`config.mk`:
```
export PLATFORM = ihp-sg13g2
export DESIGN_NAME = key_event_ctrl
export DESIGN_NICKNAME = d
export VERILOG_FILES = /design/src/rtl/key_event_ctrl.sv
export SDC_FILE = /design/constraint.sdc
export NUM_CORES = 1
export LEC_CHECK = 0
export BUFFER_PORTS_ARGS = -buffer_cell sg13g2_buf_2
export CORE_ASPECT_RATIO = 1.4
export CORE_MARGIN = 20
export CORE_UTILIZATION = 36
export CTS_CLUSTER_DIAMETER = 120
export DETAILED_ROUTE_END_ITERATION = 8
export GPL_TIMING_DRIVEN = 0
export MAX_ROUTING_LAYER = Metal4
export SYNTH_ARGS = -nofsm -noshare
export SYNTH_HDL_FRONTEND = slang
export SYNTH_SLANG_ARGS = --single-unit
```
`constraint.sdc`:
```
create_clock -name clk -period 2.2 [get_ports clk]
set_input_delay 0.22 -clock clk [delete_from_list [all_inputs] [get_ports clk]]
set_output_delay 0.22 -clock clk [all_outputs]
set_load 0.01 [all_outputs]
```
`src/rtl/key_event_ctrl.sv`:
```
// Key gesture classifier (short / long / double click) driving a 4-mode LED sequencer with its own blink generator.
// Events are registered one cycle after the deciding edge, mode follows one cycle later, and led one cycle after that; there is no backpressure.
module key_event_ctrl #(
   parameter logic [19:0] LONG_CNT   = 20'd1000,
   parameter logic [19:0] DBL_GAP    = 20'd300,
   parameter logic [19:0] BLINK_HALF = 20'd50
) (
   input  logic       clk,
   input  logic       rst,
   input  logic       key_in,
   output logic       evt_short,
   output logic       evt_long,
   output logic       evt_double,
   output logic [1:0] mode,
   output logic       led
);

   localparam logic [19:0] LONG_LAST  = LONG_CNT - 20'd1;
   localparam logic [19:0] GAP_LAST   = DBL_GAP - 20'd1;
   localparam logic [19:0] BLINK_LAST = BLINK_HALF - 20'd1;

   typedef enum logic [2:0] {
      IDLE   = 3'd0,
      PRESS  = 3'd1,
      HELD   = 3'd2,
      WAIT2  = 3'd3,
      PRESS2 = 3'd4
   } state_t;

   state_t      state;
   state_t      state_nxt;
   logic [19:0] cnt;
   logic        key_q;
   logic        key_press;
   logic        key_release;
   logic        hit_short;
   logic        hit_long;
   logic        hit_double;

   logic [1:0]  mode_nxt;
   logic        mode_chg;
   logic [19:0] blink_cnt;
   logic        fast_ph;
   logic        slow_ph;
   logic        slow_div;

   // key is active-low: a press is a 1->0 transition
   assign key_press   = key_q & ~key_in;
   assign key_release = ~key_q & key_in;

   always_ff @(posedge clk) begin
      if (rst) begin
         key_q <= 1'b1;
      end else begin
         key_q <= key_in;
      end
   end

   always_ff @(posedge clk) begin
      if (rst) begin
         state <= IDLE;
      end else begin
         state <= state_nxt;
      end
   end

   // release beats the long-press threshold, and a second press beats the gap timeout
   always_comb begin
      state_nxt = state;
      case (state)
         IDLE: begin
            if (key_press) state_nxt = PRESS;
         end
         PRESS: begin
            if (key_release) begin
               state_nxt = WAIT2;
            end else if (cnt == LONG_LAST) begin
               state_nxt = HELD;
            end
         end
         HELD: begin
            if (key_release) state_nxt = IDLE;
         end
         WAIT2: begin
            if (key_press) begin
               state_nxt = PRESS2;
            end else if (cnt == GAP_LAST) begin
               state_nxt = IDLE;
            end
         end
         PRESS2: begin
            if (key_release) state_nxt = IDLE;
         end
         default: state_nxt = IDLE;
      endcase
   end

   always_comb begin
      hit_short  = 1'b0;
      hit_long   = 1'b0;
      hit_double = 1'b0;
      case (state)
         PRESS:   hit_long   = ~key_release & (cnt == LONG_LAST);
         WAIT2:   hit_short  = ~key_press & (cnt == GAP_LAST);
         PRESS2:  hit_double = key_release;
         default: ;
      endcase
   end

   always_ff @(posedge clk) begin
      if (rst) begin
         evt_short  <= 1'b0;
         evt_long   <= 1'b0;
         evt_double <= 1'b0;
      end else begin
         evt_short  <= hit_short;
         evt_long   <= hit_long;
         evt_double <= hit_double;
      end
   end

   // per-state dwell counter, restarted whenever the state changes
   always_ff @(posedge clk) begin
      if (rst) begin
         cnt <= 20'd0;
      end else if (state_nxt != state) begin
         cnt <= 20'd0;
      end else if (cnt != 20'hFFFFF) begin
         cnt <= cnt + 20'd1;
      end
   end

   always_comb begin
      mode_nxt = mode;
      if (evt_short) begin
         mode_nxt = mode + 2'd1;
      end else if (evt_long) begin
         mode_nxt = 2'd0;
      end else if (evt_double) begin
         mode_nxt = 2'd3;
      end
   end

   assign mode_chg = (mode_nxt != mode);

   always_ff @(posedge clk) begin
      if (rst) begin
         mode <= 2'd0;
      end else begin
         mode <= mode_nxt;
      end
   end

   // blink phases restart high on every real mode change so a new mode starts lit
   always_ff @(posedge clk) begin
      if (rst || mode_chg) begin
         blink_cnt <= 20'd0;
         fast_ph   <= 1'b1;
         slow_ph   <= 1'b1;
         slow_div  <= 1'b0;
      end else if (blink_cnt == BLINK_LAST) begin
         blink_cnt <= 20'd0;
         fast_ph   <= ~fast_ph;
         slow_div  <= ~slow_div;
         if (slow_div) slow_ph <= ~slow_ph;
      end else begin
         blink_cnt <= blink_cnt + 20'd1;
      end
   end

   always_ff @(posedge clk) begin
      if (rst) begin
         led <= 1'b0;
      end else begin
         case (mode)
            2'd0:    led <= 1'b0;
            2'd1:    led <= 1'b1;
            2'd2:    led <= slow_ph;
            default: led <= fast_ph;
         endcase
      end
   end

endmodule

```
## Yosys cells after proc, flatten, opt, wreduce, memory -nomap -nowiden

Cells that the tools add are included.
Widths: inputs -> output; s select.

| storage, ports and cells | value |
|---|---|
| register bits after elaboration | 53 |
| output and inout port bits | 6 |

| cells by class | value |
|---|---|
| muxes and demuxes | 11 |
| reduce and logical (&&, ||, !) cells | 10 |
| equal/unequal tests | 12 |
| bitwise gates (word level) | 14 |
| add/sub/neg operators | 3 |

Operators by type and width:

| cell | count |
|---|---|
| $add 20x1->20 const B | 2 |
| $eq 20x10->1 const B | 1 |
| $eq 20x6->1 const B | 1 |
| $eq 20x9->1 const B | 1 |
| $ne 20x20->1 const B | 1 |
| $mux 3 | 6 |
| $pmux 3 s4 | 1 |
| $reduce_or 2->1 | 6 |
| $not 1->1 | 10 |
| $eq 3x2->1 const B | 2 |
| $mux 2 | 3 |
| $and 1x1->1 | 4 |
| $eq 3x1->1 const B | 1 |
| $eq 3x3->1 const B | 1 |
| $logic_not 3->1 | 1 |
| $ne 3x3->1 | 1 |
| $pmux 1 s3 | 1 |
| $add 2x1->2 const B | 1 |
| $eq 2x1->1 const B | 1 |
| $eq 2x2->1 const B | 1 |
| $logic_not 2->1 | 1 |
| $ne 2x2->1 | 1 |
| $reduce_and 2->1 | 1 |
| $logic_or 1x1->1 | 1 |

## Logic depth before layout (Yosys ltp)

Gate-level depths: netlist of the first run.

| logic depth | value |
|---|---|
| depth in word-level cells | 6 |
| gate-level depth with buffers | 7 |
| mapped depth without buffers | 5 |

## Least setup slack after synthesis of the first run

OpenSTA, ideal clock, no wires.

| timing | value |
|---|---|
| kind | register to register |
| from | register blink_cnt[0] |
| to | register blink_cnt[19] |
| data required time | 2076 ps |
| arrival time | 1133 ps |
| buffers on the path | 1 |
| library setup time | 124 ps |
| setup slack | 943 ps |
| stages on the path, launching flop included | 7 |
| cells stage by stage | dfrbpq_1 > nand4_1 > nor3_2 > nand4_1 > buf_4 > or3_1 > a21oi_1 |

| on the way | value |
|---|---|
| cells in the longest elaborated chain, start to end | 2 |
| elaborated cells between the ends (all ways) | 3 |
| those cells by class | add/sub: 1; eq/ne: 1; reduce/logical: 1 |

RTL lines:

| item | line | RTL |
|---|---|---|
| start: declaration | 42 | `logic [19:0] blink_cnt;` |
| start signal: assignment | 167 | `blink_cnt <= blink_cnt + 20'd1;` |
| branches (longest 2 deep; another with $add 20x1->20) | n/a |  |

Parallel ways; which one is timed is not known.
A chain may end at the register's enable or synchronous reset.

## Final worst setup path of the first run

| timing | value |
|---|---|
| from | register cnt[15] |
| to | register cnt[2] |

| on the way | value |
|---|---|
| cells in the longest elaborated chain, start to end | 6 |
| elaborated cells between the ends (all ways) | 10 |
| those cells by class | eq/ne: 4; mux: 5; reduce/logical: 1 |

RTL lines:

| item | line | RTL |
|---|---|---|
| start: declaration | 32 | `logic [19:0] cnt;` |
| start signal: assignment | 129 | `cnt <= cnt + 20'd1;` |
| $eq 20x10->1 or $eq 20x9->1 (tied branches) | 77, 87 |  |
| $mux 3 (on tied branches) | 77, 87 |  |
| $mux 3 (on tied branches) | 75, 85 |  |
| $pmux 3 s4 | 70 | `case (state)` |
| $ne 3x3->1 | 126 | `end else if (state_nxt != state) begin` |
| $reduce_or 2->1 (no source line) | n/a |  |

Several ways; a longest one is shown, not always the timed one.

==> results.py, run 1 <==
metrics = {
    "timing": {
        "setup_tns_ps": 0,
        "clock-skew-final_ps": 2.82,
        "tightest_slew_ps": 298,
        "final-max-slew-violation-count": 0,
        "fin_crit_ps": 1570,
        "rsz0062_at_grt": "false",
        "slew_headroom_pct": 88.1,
        "fmax_mhz": 636,
        "fin_crit_sh_pct": 71.5,
        "finalHoldViolCount": 0,
        "drv_fanout": 0,
        "setup_viol": 0,
    },
    "global_routing": {
        "grt_max_degree": 9,
        "antenna_found_initial": 0,
        "grt_pass1_wl_um": 13200,
        "grt.total_usage_pct": 6.08,
        "grt_overflow": 0,
        "grt_pass1_vias": 2314,
    },
    "power": {
        "p_sw_uw": 250,
        "p_comb_share_pct": 3.4,
        "p_sw_share_pct": 14.4,
        "p_leak_uw": 0.503,
        "p_per_area_nw_per_um2": 298,
        "ir_drop_v": 0.00379,
        "seqPwrFrac_pct": 75.9,
        "p_clk_share_pct": 20.7,
        "intPower_uw": 1480,
    },
    "drt": {
        "vias": 2234,
        "drc_errors": 0,
        "drt_iter0_markers": 102,
        "ant_nets": 0,
        "viasPerCell": 5.71,
        "metal3_length_um": 2990,
        "routed_wl_um": 7660,
        "wl_per_cell_um": 19.6,
        "wl_metal4_um": 100,
        "drt-metal2-wl_um": 4580,
        "firstDrtPassIters": 4,
    },
    "cts": {
        "cts_root_buf": "buf_4",
        "clk_pin_slew_worst_paths_ps": 50,
        "numCtsBuffers": 9,
        "postCtsHoldBufs": 0,
        "post_cts_resize_count": 0,
        "clock_path_buffers": 2,
        "clock_latency_ps": 230,
        "htree_levels": 3,
        "cts_sinks": 53,
        "post-cts-setup-buffers": 0,
        "cts_tree": "done",
    },
    "worst_setup_path": {
        "slowest_stage": "nor4_1",
        "crit_type": "reg2reg",
        "crit_required_ps": 2310,
        "worstReg2RegStart": "cnt[15]",
        "cp.arrival_ps": 1680,
        "r2r-end": "cnt[2]",
        "reg2regPathDepth": 7,
        "start_kind": "register",
        "reg2reg_setup_slack_ps": 630,
        "cp-end-kind": "register",
        "path_common_cell": "nor4_1",
        "crit_chain": "nor4_1, nand4_1, o21ai_1, and3_1, buf_2, buf_1, nor4_1",
        "crit_fanout": 8,
        "cpPeakStageDelay_ps": 250,
    },
    "worst_hold_path": {
        "hold_path_startpoint": "key_in",
        "hold_end": "key_q",
        "hold_class": "in2reg",
        "holdPathStages": 2,
    },
    "flow_run": {
        "cap_violations": 0,
    },
    "synth": {
        "syn_area_um2": 5130,
        "avgSynthCellArea_um2": 16.7,
        "synth_warnings": 1,
        "synth_seq_cells": 53,
        "ys_seq_area_share_pct": 50.6,
        "yosysUniqueCellTypes": 31,
        "syn-instance-count": 308,
    },
    "placed_design": {
        "portBuffers": 8,
        "routabilityCongestion": 0.576,
        "place_area_um2": 5660,
        "dpl.hpwl_um": 5850,
    },
    "floorplan": {
        "die_h_um": 181,
        "core-area_um2": 13700,
        "start_util_pct": 37.6,
        "ios": 9,
        "row_count": 36,
        "die_w_um": 141,
        "n_tap_cell": 0,
        "dieArea_um2": 25600,
    },
    "finish": {
        "stdcell_area_um2": 5810,
        "drive_above_1_share_pct": 7.16,
        "synthToLayoutAreaGrowth_pct": 13.2,
        "antenna_cells": 0,
        "fin_nets": 393,
    },
    "outcome": {
        "status": "finished clean",
    },
}
stage by stage:
stage	worst slack (ps)	std cells	utilization, %	power [µW]	hold WS, ps
final	627	391	42.6	1730	190
after global routing	398	391	42.6	1790	176
after CTS	635	391	42.6	1750	178
after detailed placement	649	379	41.5	1390	306
after global placement	723	368	40.9	1390	298
after floorplan	943	360	-	1370	284
layout by cell type (no fill, tap or decap), drive strengths merged:
master / count
nor2: 35
nand2b: 10
a21oi: 15
mux2: 1
dfrbpq: 53
and4: 6
and2: 7
nand4: 14
nor2b: 12
a21o: 4
tiehi: 53
buf: 41
nor3: 21
nand2: 13
nand3b: 3
inv: 13
nand3: 15
xnor2: 12
o21ai: 12
or2: 2
and3: 6
or4: 1
or3: 4
xor2: 16
nor4: 19
a22oi: 1
a221oi: 2
area by class of cell:
class / instances / area (µm²)
Buffer: 13 / 114
Clock buffer: 9 / 131
Clock inverter: 3 / 16.3
Fill cell: 860 / 7840
Inverter: 10 / 54.4
Multi-Input combinational cell: 231 / 2360
Sequential cell: 53 / 2600
Tie cell: 53 / 385
Timing Repair Buffer: 19 / 152
cell usage after synthesis:
| cell type | number | area share [%] |
|---|---|---|
| or4_2 | 1 | 0.32 |
| nor4_2 | 1 | 0.42 |
| nand3_1 | 15 | 2.7 |
| nor3_2 | 1 | 0.32 |
| buf_4 | 1 | 0.28 |
| or3_1 | 4 | 0.99 |
| inv_1 | 10 | 1.1 |
| a21oi_1 | 15 | 2.7 |
| nand4_1 | 14 | 3.0 |
| and4_1 | 6 | 1.7 |
| tiehi | 1 | 0.14 |
| xnor2_1 | 12 | 3.4 |
| o21ai_1 | 12 | 2.1 |
| and2_1 | 7 | 1.2 |
| a21o_1 | 4 | 0.99 |
| mux2_1 | 1 | 0.35 |
| or2_1 | 2 | 0.35 |
| nor4_1 | 18 | 3.8 |
| and3_1 | 6 | 1.5 |
| a22oi_1 | 1 | 0.21 |
| nor2b_1 | 12 | 2.1 |
| nand2_1 | 13 | 1.8 |
| nand3b_1 | 3 | 0.74 |
| buf_2 | 7 | 1.2 |
| nor2_1 | 35 | 4.9 |
| dfrbpq_1 | 53 | 51 |
| xor2_1 | 16 | 4.5 |
| a221oi_1 | 2 | 0.57 |
| buf_1 | 5 | 0.71 |
| nor3_1 | 20 | 3.5 |
| nand2b_1 | 10 | 1.8 |
state kept, by name (all words and copies together) (netlist names):
name,flops
evt_short,1
slow_div,1
slow_ph,1
led,1
state,3
key_q,1
evt_double,1
evt_long,1
cnt,20
blink_cnt,20
fast_ph,1
mode,2
logic make-up (layout without fill, tap and decap cells):
family,after synthesis,in the layout,synth area share (%)
other,1,53,0.141
DFF,53,53,50.6
and+or+nand+nor,168,168,31.2
AOI/OAI and AO/OA,34,34,6.54
xor gates and xnor gates,28,28,7.92
muxes,1,1,0.353
buffers and inverters,23,54,3.29
metal layers:
layer   vias up  GRT usage (%)  share of wire [%]
Metal1     1244              -                  -
Metal2      963           11.9                 60
Metal3       27           6.24                 39
Metal4        0         0.0901                1.3
Metal5        -              -                  0
worst max-delay path by stage:
stage | startpoint | endpoint | slack [ps]
5_1_grt | cnt[7] | cnt[2] | 400
3_3_place_gp | blink_cnt[0] | blink_cnt[18] | 720
4_1_cts | cnt[2] | cnt[2] | 640
6_report | cnt[15] | cnt[2] | 630
2_1_floorplan | blink_cnt[0] | blink_cnt[19] | 940
3_5_place_dp | cnt[2] | cnt[2] | 650
power by group through the flow:
stage / clock, µW / sequential (µW) / combinational, µW
after floorplan: 0 / 1330 / 43.5
after global placement: 0 / 1330 / 54.3
after detailed placement: 0 / 1330 / 57.6
after CTS: 380 / 1310 / 57.8
after global routing: 407 / 1310 / 68.1
final: 358 / 1310 / 58.8
critical path, delay by kind of cell (launching register included):
family                 cells  cell delay [ps]
and+or+nand+nor            4              760
buffers and inverters      2              270
DFF                        1              220
AOI/OAI and AO/OA          1              200
(Power assumes the default switching activity.)
==> inputs of run 2 (changes only) <==
clock period = 1.6 ns   (was 2.2 ns; I/O delays follow)
==> run 2 against run 1 <==
- global-route usage unchanged
- final cell count increased by 1.8%
- flip-flop and latch count unchanged
- register-to-register slack got worse by 520 ps
- largest cell class unchanged
==> results.py, run 2 (synthesized netlist as in run 1, its figures left out) <==
metrics = {
    "outcome": {
        "status": "finished clean",
    },
    "global_routing": {
        "antenna_found_initial": 0,
        "grt_overflow": 0,
        "grt_pass1_vias": 2314,
        "grt_pass1_wl_um": 13200,
        "grt_max_degree": 9,
        "grt.total_usage_pct": 6.08,
    },
    "drt": {
        "drt-metal2-wl_um": 4640,
        "metal3_length_um": 2970,
        "wl_per_cell_um": 19.6,
        "viasPerCell": 5.71,
        "firstDrtPassIters": 4,
        "drc_errors": 0,
        "drt_iter0_markers": 108,
        "vias": 2271,
        "routed_wl_um": 7800,
        "ant_nets": 0,
        "wl_metal4_um": 178,
        "routed.top_layer": "Metal4",
    },
    "timing": {
        "tightest_slew_ps": 291,
        "clock-skew-final_ps": 3.77,
        "fin_crit_sh_pct": 93.0,
        "fmax_mhz": 672,
        "setup_viol": 0,
        "slew_headroom_pct": 88.4,
        "setup_tns_ps": 0,
        "fin_crit_ps": 1490,
        "finalHoldViolCount": 0,
        "drv_fanout": 0,
        "final-max-slew-violation-count": 0,
    },
    "worst_setup_path": {
        "cpPeakStageDelay_ps": 190,
        "crit_required_ps": 1710,
        "cp.arrival_ps": 1600,
        "crit_buf_inv": 4,
        "crit_family": "simple AND/OR/NAND/NOR gates",
        "slowest_stage": "o21ai_1",
        "crit_type": "reg2reg",
        "cp.depth": 9,
        "crit_chain": "buf_2, buf_1, nor2_1, nand4_1, o21ai_1, and3_1, buf_2, buf_1, nor3_1",
        "reg2regPathDepth": 9,
        "start_kind": "register",
        "crit_fanout": 8,
        "cp-end-kind": "register",
    },
    "floorplan": {
        "n_tap_cell": 0,
        "die_h_um": 181,
        "core-area_um2": 13700,
        "ios": 9,
        "die_w_um": 141,
        "start_util_pct": 37.6,
        "row_count": 36,
        "dieArea_um2": 25600,
    },
    "cts": {
        "htree_levels": 3,
        "cts_root_buf": "buf_4",
        "cts_tree": "done",
        "numCtsBuffers": 9,
        "clock_latency_ps": 230,
        "cts_sinks": 53,
        "clock_path_buffers": 2,
        "clk_pin_slew_worst_paths_ps": 50,
    },
    "finish": {
        "antenna_cells": 0,
        "largestRegisters": "blink_cnt x20, cnt x20, state x3",
        "fin_nets": 400,
        "seq_area_um2": 2600,
        "drive_above_1_share_pct": 9.30,
        "multi_input_area_um2": 2390,
        "final_cell_mix": "dfrbpq_1 (53), tiehi (53), nor2_1 (35)",
        "stdcell_area_um2": 5900,
        "synthToLayoutAreaGrowth_pct": 14.9,
        "nFillCells": 855,
    },
    "placed_design": {
        "portBuffers": 8,
        "dpl.hpwl_um": 5850,
        "routabilityCongestion": 0.576,
        "place_area_um2": 5660,
    },
    "flow_run": {
        "cap_violations": 0,
    },
    "power": {
        "ir_drop_v": 0.00521,
        "p_per_area_nw_per_um2": 404,
        "totalPowerFinal_uw": 2380,
        "p_leak_uw": 0.498,
    },
    "worst_hold_path": {
        "hold_class": "in2reg",
        "holdPathStages": 2,
    },
}
-- run 2: cell types whose count changed in the layout (fill, tap and decap cells not counted) --
cell,previous run,this run
buf_2,15,21
nor4_1,18,16
nor4_2,1,3
buf_1,16,17
nor3_1,20,19
nor3_2,1,2
-- run 2: metrics by stage --
step                utilization, %  setup WS [ps]  instances  hold WS (ps)
floorplan                        -            343        360           269
global placement              40.9            123        368           298
detailed placement            41.5           49.1        379           306
CTS                           42.6           35.4        391           118
global route                  43.2         -0.543        398           116
finish                        43.2            111        398           130
-- run 2: final cells by class --
cell class | count | area share, %
Inverter | 10 | 0.922
Timing Repair Buffer | 26 | 3.63
Multi-Input combinational cell | 231 | 40.5
Sequential cell | 53 | 44.0
Tie cell | 53 | 6.52
Clock inverter | 3 | 0.277
Clock buffer | 9 | 2.21
Buffer | 13 | 1.94
-- run 2: final timing paths --
check	start	to	slack (ps)
worst max-delay path	cnt[10]	cnt[11]	110
worst min-delay path	key_in	key_q	130
worst max register to register	cnt[10]	cnt[11]	110
worst min register to register	cnt[8]	cnt[8]	320
-- run 2: where the power goes --
part / switching [µW] / total [µW] / internal [µW]
registers: 12.7 / 1810 / 1790
clock network: 280 / 494 / 213
logic: 52.3 / 82.7 / 30.3
-- run 2: repair_timing --
item	4_1_cts	5_1_grt
hold buffers	0	0
setup buffers	0	7
gates resized for setup	0	9
endpoints found under the setup margin	0	33
-- run 2: metal layers --
| layer | vias to the layer above | GRT usage (%) |
|---|---|---|
| Metal5 | - | - |
| Metal2 | 979 | 11.9 |
| Metal1 | 1255 | - |
| Metal3 | 37 | 6.24 |
| Metal4 | 0 | 0.0901 |
-- run 2: worst reg2reg max path, delay by kind of cell (launching register included) --
kind	cells	stage delay [ps]
AO/OA/AOI/OAI	1	190
buffers and inverters	4	490
flip-flops	1	180
AND/OR/NAND/NOR	4	510
==> inputs of run 3 (changes only) <==
ABC_AREA = 1   (was default)
CAP_MARGIN = 20   (was default)
==> run 3 against run 2 <==
- the flow now finishes with violations (negative setup slack)
- sequential share of layout area fell by 3.0 points
- routed wire length grew 8.0%
- via count grew 9.5%
- combinational power increased by 23%
- highest routed layer unchanged
==> results.py, run 3 <==
metrics = {
    "placed_design": {
        "dp_cells": 365,
        "dpl.hpwl_um": 4940,
        "place_ws_ps": -386,
        "routabilityCongestion": 0.601,
        "place_area_um2": 5240,
        "portBuffers": 7,
    },
    "worst_hold_path": {
        "hold_class": "in2reg",
    },
    "cts": {
        "htree_levels": 3,
        "clock_latency_ps": 230,
        "cts_sinks": 53,
        "cts_root_buf": "buf_4",
        "clk_pin_slew_worst_paths_ps": 50,
        "cts_tree": "done",
        "clock_path_buffers": 2,
        "postCtsHoldBufs": 0,
        "numCtsBuffers": 9,
    },
    "timing": {
        "layout_setup_ws_ps": -97.7,
        "fin_crit_ps": 1700,
        "clock-skew-final_ps": 8.56,
        "slew_headroom_pct": 92.3,
        "setup_viol": 14,
        "final-max-slew-violation-count": 0,
        "fmax_mhz": 589,
        "fin_crit_sh_pct": 106,
        "tightest_slew_ps": 194,
        "finalHoldViolCount": 0,
        "rsz0062_at_grt": "true",
        "drv_fanout": 0,
    },
    "finish": {
        "final_common_cell": "buf_1",
        "drive_above_1_share_pct": 17.1,
        "antenna_cells": 0,
        "final_cell_count_no_fill": 479,
        "fin_nets": 481,
        "largestRegisters": "blink_cnt x20, cnt x20, state x3",
        "synthToLayoutAreaGrowth_pct": 33.9,
        "final_cell_mix": "buf_1 (98), tiehi (53), inv_1 (48)",
        "stdcell_area_um2": 6370,
    },
    "synth": {
        "synth-compound-area-share_pct": 7.24,
        "avgSynthCellArea_um2": 15.8,
        "syn-instance-count": 301,
        "synth.most_common_cell": "dfrbpq_1",
        "syn_area_um2": 4760,
        "synth_top_area_share_pct": 54.6,
        "synth_comb_area_leader": "simple AND/OR/NAND/NOR gates",
        "synthFlopType": "dfrbpq_1",
        "synth_warnings": 1,
        "synthTopCellsByArea": "dfrbpq_1 (55%), inv_1 (5.5%), nor3_1 (5.3%), nor2_1 (5.2%), a21oi_1 (4.0%)",
        "ys_seq_area_share_pct": 54.6,
        "yosysUniqueCellTypes": 28,
        "yosys.area.top_type": "dfrbpq_1",
        "muxShareOfSynthArea_pct": 0,
        "ys_top_cells_by_count": "dfrbpq_1 (53), inv_1 (48), nor2_1 (34)",
        "synthSimpleGateAreaFrac_pct": 27.4,
        "synth_xor_xnor_area_share_pct": 4.27,
        "synth_seq_cells": 53,
    },
    "outcome": {
        "violations": "negative setup slack",
        "status": "finished with violations",
    },
    "power": {
        "seqPwrFrac_pct": 75.0,
        "intPower_uw": 2050,
        "p_comb_share_pct": 4.3,
        "p_sw_share_pct": 14.7,
        "p_clk_share_pct": 20.7,
        "p_leak_uw": 0.431,
        "p_sw_uw": 353,
        "ir_drop_v": 0.00282,
        "totalPowerFinal_uw": 2400,
        "p_per_area_nw_per_um2": 377,
    },
    "drt": {
        "drt-metal2-wl_um": 5140,
        "metal3_length_um": 2820,
        "wl_metal4_um": 448,
        "wl_per_cell_um": 17.6,
        "viasPerCell": 5.19,
        "routed_wl_um": 8420,
        "ant_nets": 0,
        "drc_errors": 0,
        "drt_iter0_markers": 132,
        "vias": 2486,
        "firstDrtPassIters": 4,
    },
    "global_routing": {
        "grt_max_degree": 9,
        "grt_pass1_vias": 2377,
        "antenna_found_initial": 0,
        "grt_overflow": 0,
        "grt.total_usage_pct": 6.99,
        "grt_pass1_wl_um": 13900,
    },
    "worst_setup_path": {
        "crit_required_ps": 1710,
        "crit_fanout": 8,
        "start_kind": "register",
        "cp-end-kind": "register",
        "crit_type": "reg2reg",
        "cp.arrival_ps": 1810,
    },
    "floorplan": {
        "dieArea_um2": 24100,
        "n_tap_cell": 0,
        "die_h_um": 176,
        "ios": 9,
        "row_count": 35,
        "core-area_um2": 12800,
        "die_w_um": 137,
        "start_util_pct": 37.1,
    },
    "flow_run": {
        "cap_violations": 0,
    },
}
[run 3: changes by cell type after synthesis, moves of 10 or more]
cell / delta
nand2_1: +10
xor2_1: -14
nor4_1: -11
nand4_1: -11
inv_1: +38
[run 3: through the flow]
stage               util, %  hold WS, ps  setup TNS [ps]
floorplan                 -          257               0
global placement       40.5          294           -2650
detailed placement     40.8          299           -5130
CTS                    48.9         51.9            -746
global route           49.7         36.0           -3890
finish                 49.7         66.1            -977
[run 3: logic make-up after synthesis]
group / after synthesis
simple gates: 144
compound gates: 36
flops: 53
other cells: 1
xor+xnor: 14
buf+inv: 53
[run 3: area by class of cell]
class                   instances  area, µm²
inverters                      49        281
flip-flops and latches         53       2610
fillers                       747       6460
clock inverters                 3       16.3
repair buffers                114        940
tie cells                      53        385
plain buffers                   4       52.6
multi-input cells             194       1950
clock buffers                   9        131
[run 3: timing repair]
| action | 4_1_cts | 5_1_grt |
|---|---|---|
| endpoints found under the setup margin | 30 | 33 |
| setup buffers | 98 | 20 |
| resized for setup | 37 | 15 |
| hold endpoints to repair | 0 | 0 |
| pin swaps | 19 | 20 |
[run 3: critical path, cell delays in order (launching register included)]
cell      delay, ps
dfrbpq_2        210
nand2_2          70
nor2_2           70
nand2_2          70
nor2_2           80
nand2_2          70
inv_4            30
nand3_1          90
nor2_2           90
nand2_2          60
nor2_2           70
nand2_2          70
nor2_2           80
nand2_2          70
nor2_2           70
nand3_1         100
buf_4           120
buf_16           80
a21oi_2          60
[run 3: path summary, 6_finish.rpt]
check                 from            end  slack (ps)  cells after the start
max                 cnt[1]         cnt[5]        -100                     18
min                    rst       state[0]          70                      2
max reg2reg         cnt[1]         cnt[5]        -100                     18
min reg2reg  blink_cnt[12]  blink_cnt[12]         320                      2
[run 3: per-layer routing]
layer | share of wire (%) | track usage (%) | vias up
Metal3 | 34 | 5.98 | 83
Metal1 | - | - | 1325
Metal4 | 5.3 | 0.313 | 0
Metal2 | 61 | 15.0 | 1078
Metal5 | 0 | - | -
[run 3: power by group through the flow]
stage / registers [µW] / clock network, µW / logic (µW)
after floorplan: 1820 / 0 / 50.9
after global placement: 1830 / 0 / 61.8
after detailed placement: 1830 / 0 / 65.5
after CTS: 1800 / 517 / 86.1
after global routing: 1800 / 569 / 115
final: 1800 / 497 / 102
